### src/rtl/io_input_debounce_if.sv
// Switch/button input bus for io_input_debounce: raw inputs, clear pulse
// and the three 32-bit input ports read by the processor.
interface io_input_debounce_if #(
  parameter int SW_W = 10
);
  logic [SW_W-1:0] sw;
  logic [3:0]      key_n;
  logic            evt_clr;
  logic [31:0]     in_port0;
  logic [31:0]     in_port1;
  logic [31:0]     in_port2;

  modport master (
    output sw,
    output key_n,
    output evt_clr,
    input  in_port0,
    input  in_port1,
    input  in_port2
  );

  modport slave (
    input  sw,
    input  key_n,
    input  evt_clr,
    output in_port0,
    output in_port1,
    output in_port2
  );
endinterface

### src/rtl/io_input_debounce.sv
// Synchronizes and debounces slide switches and push-buttons, and counts key presses.
// Define IO_INPUT_DEBOUNCE_EN to build the per-bit debounce counters.
module io_input_debounce #(
  parameter int SW_W      = 10,
  parameter int DB_CYCLES = 50000,
  parameter int CNT_W     = 16
) (
  input logic              io_clk,
  input logic              resetn,
  io_input_debounce_if.slave bus
);

  localparam int N = SW_W + 4;

  if ((SW_W < 1) || (SW_W > 32) || (DB_CYCLES < 2) || (CNT_W < 1) ||
      ((64'(DB_CYCLES) - 64'd1) >= (64'd1 << CNT_W))) begin : g_cfg_err
    $error("io_input_debounce: illegal SW_W/DB_CYCLES/CNT_W");
  end

  // Keys are inverted on entry so that 1 means pressed everywhere inside.
  logic [N-1:0] raw_s;
  logic [N-1:0] s1_q;
  logic [N-1:0] s2_q;
  logic [N-1:0] stable_q;
  logic [N-1:0] stable_d;
  logic [3:0]   press_s;
  logic [7:0]   cnt_q [4];
  logic [7:0]   cnt_d [4];

  assign raw_s = {~bus.key_n, bus.sw};

`ifdef IO_INPUT_DEBOUNCE_EN
  localparam logic [CNT_W-1:0] DbMax = CNT_W'(DB_CYCLES - 32'sd1);

  logic [CNT_W-1:0] db_q [N];
  logic [CNT_W-1:0] db_d [N];

  // Per-bit debounce: accept s2 once it has differed for DB_CYCLES edges.
  always_comb begin
    for (int i = 0; i < N; i++) begin
      stable_d[i] = stable_q[i];
      db_d[i]     = {CNT_W{1'b0}};
      if (s2_q[i] == stable_q[i]) begin
        db_d[i] = {CNT_W{1'b0}};
      end else if (db_q[i] == DbMax) begin
        stable_d[i] = s2_q[i];
        db_d[i]     = {CNT_W{1'b0}};
      end else begin
        db_d[i] = db_q[i] + CNT_W'(1'b1);
      end
    end
  end

  // Debounce counter registers.
  always_ff @(posedge io_clk) begin
    if (!resetn) begin
      for (int i = 0; i < N; i++) db_q[i] <= {CNT_W{1'b0}};
    end else begin
      for (int i = 0; i < N; i++) db_q[i] <= db_d[i];
    end
  end
`else
  // Without debouncing the stable register mirrors s2 (loaded from s1 on the same edge).
  assign stable_d = s1_q;
`endif

  assign press_s = stable_d[N-1:SW_W] & ~stable_q[N-1:SW_W];

  // Press counters: a clear still lets a coincident press count as one.
  always_comb begin
    for (int k = 0; k < 4; k++) begin
      if (bus.evt_clr) begin
        cnt_d[k] = {7'b0000000, press_s[k]};
      end else begin
        cnt_d[k] = cnt_q[k] + {7'b0000000, press_s[k]};
      end
    end
  end

  // Synchronizer, stable levels and press counters.
  always_ff @(posedge io_clk) begin
    if (!resetn) begin
      s1_q     <= {N{1'b0}};
      s2_q     <= {N{1'b0}};
      stable_q <= {N{1'b0}};
      for (int k = 0; k < 4; k++) cnt_q[k] <= 8'h00;
    end else begin
      s1_q     <= raw_s;
      s2_q     <= s1_q;
      stable_q <= stable_d;
      for (int k = 0; k < 4; k++) cnt_q[k] <= cnt_d[k];
    end
  end

  assign bus.in_port0 = 32'(stable_q[SW_W-1:0]);
  assign bus.in_port1 = {28'h0000000, stable_q[N-1:SW_W]};
  assign bus.in_port2 = {cnt_q[3], cnt_q[2], cnt_q[1], cnt_q[0]};

endmodule

### src/flat_wrapper.sv
// flat-port wrapper written by rule: the top's interface ports become plain ports
module io_input_debounce_flat 
#(
  parameter int SW_W      = 10,
  parameter int DB_CYCLES = 50000,
  parameter int CNT_W     = 16
)
  (io_clk, resetn, bus_sw, bus_key_n, bus_evt_clr, bus_in_port0, bus_in_port1, bus_in_port2);
  io_input_debounce_if #(.SW_W(SW_W)) bus_i ();
  input logic io_clk;
  input logic resetn;
  input wire logic [$bits(bus_i.sw)-1:0] bus_sw;
  input wire logic [$bits(bus_i.key_n)-1:0] bus_key_n;
  input wire logic [$bits(bus_i.evt_clr)-1:0] bus_evt_clr;
  output wire logic [$bits(bus_i.in_port0)-1:0] bus_in_port0;
  output wire logic [$bits(bus_i.in_port1)-1:0] bus_in_port1;
  output wire logic [$bits(bus_i.in_port2)-1:0] bus_in_port2;
  assign bus_i.sw = bus_sw;
  assign bus_i.key_n = bus_key_n;
  assign bus_i.evt_clr = bus_evt_clr;
  assign bus_in_port0 = bus_i.in_port0;
  assign bus_in_port1 = bus_i.in_port1;
  assign bus_in_port2 = bus_i.in_port2;
  io_input_debounce #(.SW_W(SW_W), .DB_CYCLES(DB_CYCLES), .CNT_W(CNT_W)) u_core (.io_clk(io_clk), .resetn(resetn), .bus(bus_i));
endmodule
### config.mk
export PLATFORM = asap7
export DESIGN_NAME = io_input_debounce_flat
export DESIGN_NICKNAME = d
export VERILOG_FILES = /design/src/rtl/io_input_debounce_if.sv /design/src/rtl/io_input_debounce.sv /design/src/flat_wrapper.sv
export SDC_FILE = /design/constraint.sdc
export NUM_CORES = 1
export LEC_CHECK = 0
export ABC_AREA = 1
export CORE_UTILIZATION = 50
export CORNER = BC
export DETAILED_ROUTE_END_ITERATION = 8
export DONT_BUFFER_PORTS = 1
export GPL_TIMING_DRIVEN = 0
export PLACE_DENSITY = 0.73
export SKIP_LAST_GASP = 1
export SYNTH_ARGS = -nofsm -noshare
export SYNTH_HDL_FRONTEND = slang
export SYNTH_SLANG_ARGS = --single-unit
### constraint.sdc
# times in ps, capacitances in fF
create_clock -name io_clk -period 169 [get_ports io_clk]
set_input_delay 0 -clock io_clk [delete_from_list [all_inputs] [get_ports io_clk]]
set_output_delay 0 -clock io_clk [all_outputs]
set_load 3 [all_outputs]
### Yosys cells after proc, flatten, opt, wreduce, memory -nomap -nowiden

Memories as Yosys holds them, arrays and structs flattened.
Index checks and enable logic that the tools add are counted.

* bits in registers: 28
* bits in latches: 0
* RAM bits: 32
* ROM bits: 0
* output and inout port bits: 96
* memories kept: 1

Memory list
* u_core.cnt_q: depth 4, bits a word 8, read ports 4, clocked after memory_dff 0, wr ports 4, RTL line io_input_debounce.sv:27 `logic [7:0] cnt_q [4];`

* $add $sub $neg: 4
* multiply operators: 0
* div/mod/pow operators: 0
* order comparisons: 0
* eq/ne operators: 0
* shift-type cells: 0
* muxes and demuxes: 10
* bitwise operators: 7
* reductions and logical operators: 0

Operators with widths (number)
* two-way mux 8 bit: 8
* adder 8 x 1 -> 8 bit: 4
* NOT 4 bit: 2
* bitwise AND 4 bit: 1
* OR 1 bit: 4
* two-way mux 1 bit: 2

### Logic depth before layout (Yosys ltp)

Gate-level depths: netlist of run 1.

* depth in word-level cells: 5
* gate-level depth with buffers: 7
* gate-level depth less buffers: 6

### Worst setup path before layout of run 1

OpenSTA, ideal clock, no wires.

* path kind: reg-to-reg
* from: memory u_core.cnt_q[0][0]
* to: memory u_core.cnt_q[0][6]
* library setup time: 15.2 ps
* data arrival time: 127.9 ps
* data required time: 153.8 ps
* slack: 25.9 ps
* cell stages (with the launch flop): 6
* buffers on the path: 0
* cell sequence: DFFHQNx1 > INVx2 > NAND3x1 > NOR2x1 > AO21x2 > NOR2x2

RTL lines (RTL line)
* start, declared: io_input_debounce.sv:27

==> results of run 1 <==
## sequential cells by signal (all words and copies together), names as in the netlist
signal,cells
u_core.cnt_q,32
u_core.s1_q,14
u_core.stable_q,14
## placed cells by master (no fill, tap or decap), types with 2 or more instances in the layout
| cell type | count |
|---|---|
| AND2x2 | 12 |
| INVx1 | 54 |
| OR4x1 | 4 |
| NOR3x1 | 2 |
| AOI21x1 | 16 |
| NOR2x2 | 2 |
| DFFHQNx1 | 60 |
| INVx3 | 2 |
| NAND3x1 | 10 |
| INVx2 | 6 |
| XOR2x2 | 3 |
| NAND2x1 | 26 |
| NOR2x1 | 47 |
| TIELOx1 | 50 |
| OA21x2 | 6 |
| BUFx2 | 140 |
| AO21x1 | 8 |
| AND3x1 | 9 |
| OAI21x1 | 9 |
| BUFx24 | 3 |
## cell type report
cell class                 instances  area, µm²  area share [%]
buffer                            55       4.29            8.13
clock buffer                      14       2.32            4.40
clock inverter                     2      0.146           0.277
inverter                          62       2.95            5.59
multi-input combinational        155       15.7            29.7
sequential                        60       17.5            33.2
tap                               66       1.92            3.65
tie                               50       2.19            4.15
timing repair buffer              79       5.76            10.9
## worst max-delay path by stage
stage / startpoint / end / slack [ps] / cells past startpoint
after floorplan: u_core.cnt_q[0][0] / u_core.cnt_q[0][6] / 26 / 5
after global placement: u_core.cnt_q[0][0] / u_core.cnt_q[0][5] / 16 / 5
after detailed placement: u_core.cnt_q[0][0] / u_core.cnt_q[0][6] / 16 / 5
after CTS: u_core.cnt_q[0][0] / u_core.cnt_q[0][5] / 18 / 5
after global routing: u_core.cnt_q[0][0] / u_core.cnt_q[0][5] / 11 / 5
final: u_core.cnt_q[0][0] / u_core.cnt_q[0][5] / 19 / 5
## metal layers
| layer | GRT usage, % | vias to the layer above | wire length (µm) |
|---|---|---|---|
| M5 | 3.43 | 0 | 49 |
| M2 | 14.4 | 1351 | 264 |
| M6 | 0 | 0 | 0 |
| M4 | 4.49 | 71 | 83 |
| M1 | - | 1181 | - |
| M3 | 16.1 | 166 | 358 |
| M7 | 0 | - | 0 |
## where the power goes
| group | total, W | leakage [nW] | switching (W) | internal, W |
|---|---|---|---|---|
| Sequential | 0.000552 | 9.78 | 0.00000962 | 0.000543 |
| Combinational | 0.000161 | 18.5 | 0.0000873 | 0.0000733 |
| Clock | 0.000585 | 2.17 | 0.000219 | 0.000366 |
## stage by stage
stage                     worst slack (ps)  hold WS, ps
after floorplan                       25.9        -3.60
after global placement                16.1        -3.38
after detailed placement              16.1        -3.36
after CTS                             17.7        0.724
after global routing                  10.7        0.412
final                                 18.8         2.45
## Yosys cell counts
master / n / share of area (%)
INVx4: 1 / 0.22
TIELOx1: 1 / 0.11
NOR2x1: 47 / 10
DFFHQNx1: 60 / 43
INVx2: 6 / 0.87
OA21x2: 6 / 1.5
OAI21x1: 9 / 2.6
BUFx3: 1 / 0.22
INVx8: 1 / 0.36
AO21x1: 8 / 1.7
AO21x2: 1 / 0.25
OR4x1: 4 / 1.0
BUFx12f: 1 / 0.65
INVx1: 54 / 5.8
AOI21x1: 16 / 4.6
NOR2x2: 2 / 0.72
BUFx2: 52 / 9.4
AND2x2: 12 / 2.6
XOR2x2: 3 / 1.2
NOR3x1: 2 / 0.79
AND3x1: 9 / 1.9
BUFx6f: 1 / 0.36
NAND3x1: 10 / 4.0
NAND2x1: 26 / 5.6
## tightest hold or removal path, delay by kind of cell
family / cells / cell delay [ps]
AND/OR/NAND/NOR: 1 / 16
buffers and inverters: 3 / 44
## cells by family (layout without fill, tap and decap cells)
| logic type | Yosys count | in the layout | share of synthesized area (%) |
|---|---|---|---|
| buf+inv | 117 | 212 | 17.9 |
| xor+xnor | 3 | 3 | 1.19 |
| other cells | 1 | 50 | 0.108 |
| simple gates | 112 | 112 | 26.8 |
| compound gates | 40 | 40 | 10.7 |
| flops | 60 | 60 | 43.3 |
==> flow_summary.json, run 1 <==
{
  "final_util_pct": 66.0,
  "vias": 2769,
  "ys_warn_count": 1,
  "regToRegSetupSlack_ps": 19,
  "maxCapViolations": 0,
  "rr_worst_depth": 5,
  "rsz0062_at_grt": "false",
  "maxSlewViolCount": 0,
  "fp.dieH_um": 11.0,
  "maxSlewHeadroom_pct": 85.0,
  "period_needed_ps": 150,
  "placed_area_um2": 44.5,
  "syn-mean-instance-area_um2": 0.121,
  "final_cells": 543,
  "clock.fmax_ghz": 6.66,
  "r2r-start": "u_core.cnt_q[0][0]",
  "grt_start_max_net_pins": 12,
  "grt_pass1_vias": 2724,
  "cts_buffers": 9,
  "crit_top_cell": "NOR2x1",
  "power.density_mw_per_mm2": 24600,
  "gr-total-overflow": 0,
  "finalCritPeriodShare_pct": 88.9,
  "hp-start": "resetn",
  "cp_num_buf_inv": 1,
  "drt_iter0_markers": 46,
  "worstReg2RegEnd": "u_core.cnt_q[0][5]",
  "ios": 113,
  "die_w_um": 11.0,
  "worst_slew_pin_slew_ps": 48.0,
  "end_kind": "register",
  "cp-start-kind": "register",
  "dp_hpwl_um": 510,
  "slowest_stage": "DFFHQNx1",
  "area_delta_synth_final_pct": 30.4,
  "dieArea_um2": 121,
  "netlist_instances": 333,
  "drc": 0,
  "ys_seq_elements": 60,
  "crit_required_ps": 206,
  "p_leak_nw": 30.4,
  "final_area_um2": 52.7,
  "cts_tree": "done",
  "worstHoldEndpoint": "u_core.cnt_q[2][0]",
  "gp_congestion": 0.522,
  "crit_type": "reg2reg",
  "status": "completed",
  "hp-class": "in2reg",
  "max_stage_delay_ps": 46,
  "postRouteAntennaNets": 0,
  "fin_skew_ps": 4.24,
  "worstHoldPathCells": 4,
  "post-cts-setup-buffer-count": 0,
  "hold_viol": 0,
  "diodes": 0,
  "first_pass_iters": 3,
  "synth_area_um2": 40.4,
  "grt_pass1_wl_um": 1220,
  "viasPerCell": 5.10,
  "ctsHoldBuffers": 79,
  "setup_tns_ps": 0,
  "yosysUniqueCellTypes": 24,
  "clockBufferDepth": 2,
  "grt_usage_pct": 7.84,
  "ir_worst_vdd_uv": 10800,
  "cts_resized": 0,
  "crit_chain": "INVx2, NAND3x1, NOR2x1, XOR2x2, NOR2x1",
  "seq_area_frac_synth_pct": 43.3,
  "fin_nets": 489,
  "cts.sinks": 60,
  "dp.cells": 448,
  "cts-root-buf": "BUFx2",
  "clock_latency_ps": 45,
  "io_buffers": 0,
  "critical_path.top_delay_family": "simple AND/OR/NAND/NOR gates",
  "initial_core_util_pct": 50.6,
  "total_power_w": 0.00130,
  "arrival_ps": 187,
  "fp-row-count": 33,
  "setup_viol": 0,
  "fill_cells": 420,
  "htreeDepth": 3,
  "core_region_area_um2": 79.9,
  "avgRoutedWirePerCell_um": 1.39,
  "clkTransAtPathRegs_ps": 24,
  "drive_gt1_share_pct": 38.2,
  "cp_max_fo": 4,
  "wl_um": 755
}
(Power assumes the default switching activity.)
==> run 2: changes to the inputs <==
--- a/config.mk
+++ b/config.mk
@@ -5,13 +5,15 @@
 export SDC_FILE = /design/constraint.sdc
 export NUM_CORES = 1
 export LEC_CHECK = 0
-export ABC_AREA = 1
+export ABC_AREA = 0
 export CORE_UTILIZATION = 50
 export CORNER = BC
+export CTS_CLUSTER_DIAMETER = 20
 export DETAILED_ROUTE_END_ITERATION = 8
 export DONT_BUFFER_PORTS = 1
 export GPL_TIMING_DRIVEN = 0
 export PLACE_DENSITY = 0.73
+export RECOVER_POWER = 25
 export SKIP_LAST_GASP = 1
 export SYNTH_ARGS = -nofsm -noshare
 export SYNTH_HDL_FRONTEND = slang
==> run 2 against run 1 <==
  * The run now ends with negative hold slack unresolved
  * Cell count decreased by 6.6%
  * Count of clock-buffer cells in the layout unchanged
  * Sequential share of layout area increased by 2.8 points
  * Area after synthesis decreased by 6.7%
  * Wire length decreased by 1.6%
  * Setup slack got worse by 11 ps
  * Die area decreased by 5.5%
  * Largest power group is now sequential cells
==> flow_summary.json, run 2 <==
{
  "finalCritPeriodShare_pct": 95.4,
  "holdWs_ps": -0.640,
  "ios": 113,
  "wl_um": 743,
  "crit_type": "reg2reg",
  "htreeDepth": 3,
  "hold_viol": 2,
  "p_leak_nw": 29.3,
  "grt_pass1_vias": 2646,
  "yosys.area.top_type": "DFFHQNx1",
  "initial_core_util_pct": 52.2,
  "final_area_um2": 48.7,
  "grt_pass1_wl_um": 1150,
  "ir_worst_vdd_uv": 5810,
  "final_util_pct": 67.3,
  "maxCapViolations": 0,
  "viasPerCell": 5.40,
  "m2_usage_pct": 15.1,
  "synth_top_area_share_pct": 46.4,
  "worst_slew_pin_slew_ps": 45.4,
  "cts_tree": "done",
  "ys_top_cells_by_area": "DFFHQNx1 46%, BUFx2 11%, INVx1 5.8%",
  "multiInputGateArea_um2": 13.7,
  "die_w_um": 10.7,
  "yosysMostFrequentCell": "DFFHQNx1",
  "drive_gt1_share_pct": 47.0,
  "area_delta_synth_final_pct": 29.1,
  "m4_usage_pct": 4.87,
  "setup_tns_ps": 0,
  "seq_area_frac_synth_pct": 46.4,
  "placed_area_um2": 41.7,
  "gp_congestion": 0.535,
  "cts-root-buf": "BUFx2",
  "ys_warn_count": 1,
  "top_usage_layer": "M3",
  "power.density_mw_per_mm2": 22400,
  "yosysUniqueCellTypes": 25,
  "period_needed_ps": 161,
  "final_cell_mix": "140 x BUFx2, 60 x DFFHQNx1, 50 x INVx1, 50 x TIELOx1",
  "first_pass_iters": 3,
  "gr-total-overflow": 0,
  "setup_viol": 0,
  "dieArea_um2": 114,
  "fin_nets": 457,
  "crit_required_ps": 205,
  "fill_cells": 392,
  "largest_registers": "u_core.cnt_q: 32 flops, u_core.s1_q: 14 flops, u_core.stable_q: 14 flops",
  "hp-class": "in2reg",
  "postRouteAntennaNets": 0,
  "arrival_ps": 197,
  "fp.dieH_um": 10.7,
  "total_power_w": 0.00109,
  "violations": "negative hold slack",
  "vias": 2737,
  "diodes": 0,
  "ctsHoldBuffers": 69,
  "io_buffers": 0,
  "async_flop_share_pct": 0,
  "drc": 0,
  "clock.fmax_ghz": 6.20,
  "yosys-top-cells-count": "60 x DFFHQNx1, 57 x BUFx2, 50 x INVx1",
  "status": "finished with violations",
  "cp_max_fo": 4,
  "seqCellArea_um2": 17.5,
  "clkTransAtPathRegs_ps": 22,
  "largest_reg_flops": 32,
  "ys.flop_type": "DFFHQNx1",
  "grt_start_max_net_pins": 11,
  "cts.sinks": 60,
  "synth_area_um2": 37.7,
  "dp_hpwl_um": 525,
  "cp-start-kind": "register",
  "maxSlewHeadroom_pct": 85.8,
  "syn-mean-instance-area_um2": 0.123,
  "regMostFlops": "u_core.cnt_q",
  "layout_commonest_cell": "BUFx2",
  "maxSlewViolCount": 0,
  "end_kind": "register",
  "clock_latency_ps": 44,
  "cts_buffers": 9,
  "core_region_area_um2": 72.3,
  "rsz0062_at_grt": "false",
  "fp-row-count": 31,
  "fin_skew_ps": 2.95,
  "grt_usage_pct": 8.04,
  "avgRoutedWirePerCell_um": 1.47,
  "post-cts-setup-buffer-count": 0,
  "drt_iter0_markers": 56,
  "cts_resized": 0,
  "netlist_instances": 306,
  "ys_seq_elements": 60,
  "clockBufferDepth": 2,
  "grt.m3_usage_pct": 15.5
}
## run 2: layout make-up
| cell class | instances | area share [%] |
|---|---|---|
| inverters | 52 | 4.73 |
| clock buffers | 14 | 3.02 |
| clock inverters | 2 | 0.299 |
| plain buffers | 57 | 8.54 |
| multi-input cells | 136 | 28.2 |
| repair buffers | 74 | 11.1 |
| tie cells | 50 | 4.49 |
| well taps | 62 | 3.71 |
| flip-flops and latches | 60 | 35.9 |
## run 2: final timing paths
path / startpoint / to / slack (ps) / cells past startpoint
min reg2reg: u_core.s1_q[9] / u_core.stable_q[9] / 31 / 1
min: resetn / u_core.stable_q[2] / -0.6 / 4
max reg2reg: u_core.cnt_q[3][2] / u_core.cnt_q[3][6] / 8 / 4
max: u_core.cnt_q[3][2] / u_core.cnt_q[3][6] / 8 / 4
## run 2: logic make-up (layout without fill, tap and decap cells)
family / count (synthesis) / count (layout) / synth area share, %
buf+inv: 109 / 199 / 17.1
simple gates: 93 / 93 / 22.8
flops: 60 / 60 / 46.4
compound gates: 37 / 37 / 11.0
xor+xnor: 6 / 6 / 2.55
other cells: 1 / 50 / 0.116
## run 2: power breakdown
part / switching, W / leakage [nW] / internal, W
Combinational: 0.0000739 / 18.3 / 0.0000693
Sequential: 0.0000103 / 9.78 / 0.000543
Clock: 0.000198 / 1.21 / 0.000198
## run 2: routing by layer
| layer | routed length, µm | up-vias |
|---|---|---|
| M7 | 0 | - |
| M6 | 0 | 0 |
| M5 | 60 | 0 |
| M4 | 89 | 74 |
| M3 | 340 | 177 |
| M2 | 252 | 1340 |
| M1 | - | 1146 |
## run 2: through the flow
| stage | setup WS, ps | hold slack (ps) | std cells |
|---|---|---|---|
| 2_1_floorplan | 11.7 | -4.79 | 355 |
| 3_3_place_gp | 5.87 | -4.51 | 417 |
| 3_5_place_dp | 5.42 | -4.49 | 417 |
| 4_1_cts | 7.44 | 0.0200 | 502 |
| 5_1_grt | 4.45 | 0.0424 | 507 |
| 6_report | 7.81 | -0.640 | 507 |
## run 2: worst max-delay path: stages (launching register included)
cell and delay, ps:
DFFHQNx1 45, INVx1 23, AND5x1 41, AND5x1 32
AO21x2 13
==> run 3: changes to the inputs <==
--- a/config.mk
+++ b/config.mk
@@ -12,7 +12,7 @@
 export DETAILED_ROUTE_END_ITERATION = 8
 export DONT_BUFFER_PORTS = 1
 export GPL_TIMING_DRIVEN = 0
-export PLACE_DENSITY = 0.73
+export PLACE_DENSITY = 0.75
 export RECOVER_POWER = 25
 export SKIP_LAST_GASP = 1
 export SYNTH_ARGS = -nofsm -noshare
==> constraint.sdc (replaced) <==
# times in ps, capacitances in fF
create_clock -name io_clk -period 130 [get_ports io_clk]
set_input_delay 0 -clock io_clk [delete_from_list [all_inputs] [get_ports io_clk]]
set_output_delay 0 -clock io_clk [all_outputs]
set_load 3 [all_outputs]
==> run 3 against run 2 <==
  * The run ends with negative setup slack unresolved
  * Count of clock-buffer cells in the layout rose by 1
  * Wire length rose by 4.8%
  * Setup slack got worse by 27 ps
  * Sequential power rose by 30%
  * First-iteration DRC count fell by 30%
  * Utilization rose by 1.4 points
  * Hold slack improved by 2.3 ps
  * Register-to-register slack got worse by 27 ps
  * Cell count rose by 0.99%
  * Via count rose by 2.8%
  * Critical path type unchanged
==> flow_summary.json, run 3 (synthesized netlist as in run 2, its figures left out) <==
{
  "drt_iter0_markers": 39,
  "maxSlewViolCount": 0,
  "arrival_ps": 194,
  "fin_skew_ps": 3.30,
  "fp-row-count": 31,
  "regToRegSetupSlack_ps": -19,
  "clock_latency_ps": 45,
  "grt_start_max_net_pins": 11,
  "cp-start-kind": "register",
  "fp.dieH_um": 10.7,
  "hold_viol": 0,
  "rsz0062_at_grt": "true",
  "route.m3.wl_um": 361,
  "io_buffers": 0,
  "dp.cells": 417,
  "dp_hpwl_um": 526,
  "ios": 113,
  "final_cells": 512,
  "layout_commonest_cell": "BUFx2",
  "area_delta_synth_final_pct": 31.8,
  "hp-class": "in2reg",
  "clock.fmax_ghz": 6.72,
  "crit_required_ps": 175,
  "period_needed_ps": 149,
  "htreeDepth": 3,
  "placed_area_um2": 42.1,
  "status": "finished with violations",
  "gr-total-overflow": 0,
  "power.density_mw_per_mm2": 28200,
  "cts.sinks": 60,
  "crit_end": "u_core.cnt_q[2][7]",
  "final_util_pct": 68.7,
  "setup_viol": 25,
  "maxSlewHeadroom_pct": 85.7,
  "clkTransAtPathRegs_ps": 22,
  "avgRoutedWirePerCell_um": 1.52,
  "grt_usage_pct": 8.48,
  "violations": "negative setup slack",
  "crit_type": "reg2reg",
  "core_region_area_um2": 72.3,
  "rr_worst_depth": 4,
  "wl_um": 779,
  "p_leak_nw": 31.0,
  "dieArea_um2": 114,
  "gp_congestion": 0.530,
  "die_w_um": 10.7,
  "pre_cts_slack_ps": -28.1,
  "startpoint": "u_core.stable_q[12]",
  "postRouteAntennaNets": 0,
  "cts_buffers": 9,
  "end_kind": "register",
  "largest_reg_flops": 32,
  "diodes": 0,
  "vias": 2813,
  "fin_nets": 463,
  "holdWs_ps": 1.68,
  "viasPerCell": 5.49,
  "ir_worst_vdd_uv": 7050,
  "largest_registers": "u_core.cnt_q: 32 flops, u_core.s1_q: 14 flops, u_core.stable_q: 14 flops",
  "regMostFlops": "u_core.cnt_q",
  "fin_ws_ps": -18.8,
  "cp_max_fo": 4,
  "maxCapViolations": 0,
  "worst_slew_pin_slew_ps": 45.6,
  "drc": 0,
  "dr_wl_m4_um": 107,
  "worstReg2RegEnd": "u_core.cnt_q[2][7]",
  "grt_pass1_vias": 2717,
  "initial_core_util_pct": 52.2,
  "first_pass_iters": 2,
  "grt_pass1_wl_um": 1210,
  "cts_tree": "done",
  "finalCritPeriodShare_pct": 114,
  "final_cell_mix": "134 x BUFx2, 60 x DFFHQNx1, 50 x TIELOx1",
  "final_area_um2": 49.7,
  "drive_gt1_share_pct": 50.2,
  "r2r-start": "u_core.stable_q[12]",
  "drt-m2-wl_um": 255,
  "cts-root-buf": "BUFx2",
  "clockBufferDepth": 2
}
==> run 3: changes by cell type in the layout (fill, tap and decap cells not counted), sizes merged <==
| cell | before | now |
|---|---|---|
| INV | 54 | 52 |
| BUF | 145 | 152 |
==> run 3: area by class of cell <==
| class | instances | area [µm²] |
|---|---|---|
| fillers | 382 | 22.6 |
| flip-flops and latches | 60 | 17.5 |
| multi-input cells | 136 | 14.1 |
| repair buffers | 80 | 6.04 |
| plain buffers | 57 | 4.16 |
| inverters | 52 | 2.45 |
| tie cells | 50 | 2.19 |
| well taps | 62 | 1.81 |
| clock buffers | 15 | 1.50 |
==> run 3: repair_timing <==
item | CTS | global route
setup buffers | 12 | 2
setup endpoints to repair | 25 | 27
hold buffers | 64 | 2
hold endpoints to repair | 26 | 2
resized for setup | 1 | 1
pin swaps | 7 | 3
==> run 3: worst min-delay path by stage <==
stage,start,end,slack [ps],cells after the start
floorplan,bus_key_n[1],u_core.s1_q[11],-5,1
finish,bus_sw[7],u_core.s1_q[7],2,5
CTS,bus_sw[2],u_core.s1_q[2],0.6,5
global placement,bus_key_n[1],u_core.s1_q[11],-5,1
global route,bus_sw[7],u_core.s1_q[7],0.2,5
detailed placement,bus_key_n[2],u_core.s1_q[12],-5,1
==> run 3: stage by stage <==
stage	power, W	setup TNS (ps)
finish	0.00140	-250
CTS	0.00140	-228
detailed placement	0.000880	-415
global placement	0.000879	-398
global route	0.00144	-323
floorplan	0.000871	-252
==> run 3: per-layer routing <==
layer  part of all wire, %  global-route usage, %  vias up
M4                      14                   4.51       67
M3                      46                   16.7      212
M1                       -                      -     1157
M6                       0                      0        0
M7                       0                      0        -
M2                      33                   16.4     1377
M5                     7.1                   4.13        0
==> run 3: worst max-delay path: stages (launching register included) <==
cell and delay [ps]:
DFFHQNx1 46, INVx2 14, OR5x1 42, OR4x1 29, AO21x2 18
==> run 3: where the power goes <==
group | switching (W) | leakage [nW] | internal (W)
logic | 0.0000986 | 20.1 | 0.0000910
registers | 0.0000117 | 9.78 | 0.000706
clock network | 0.000243 | 1.11 | 0.000251
total | 0.000353 | 31.0 | 0.00105
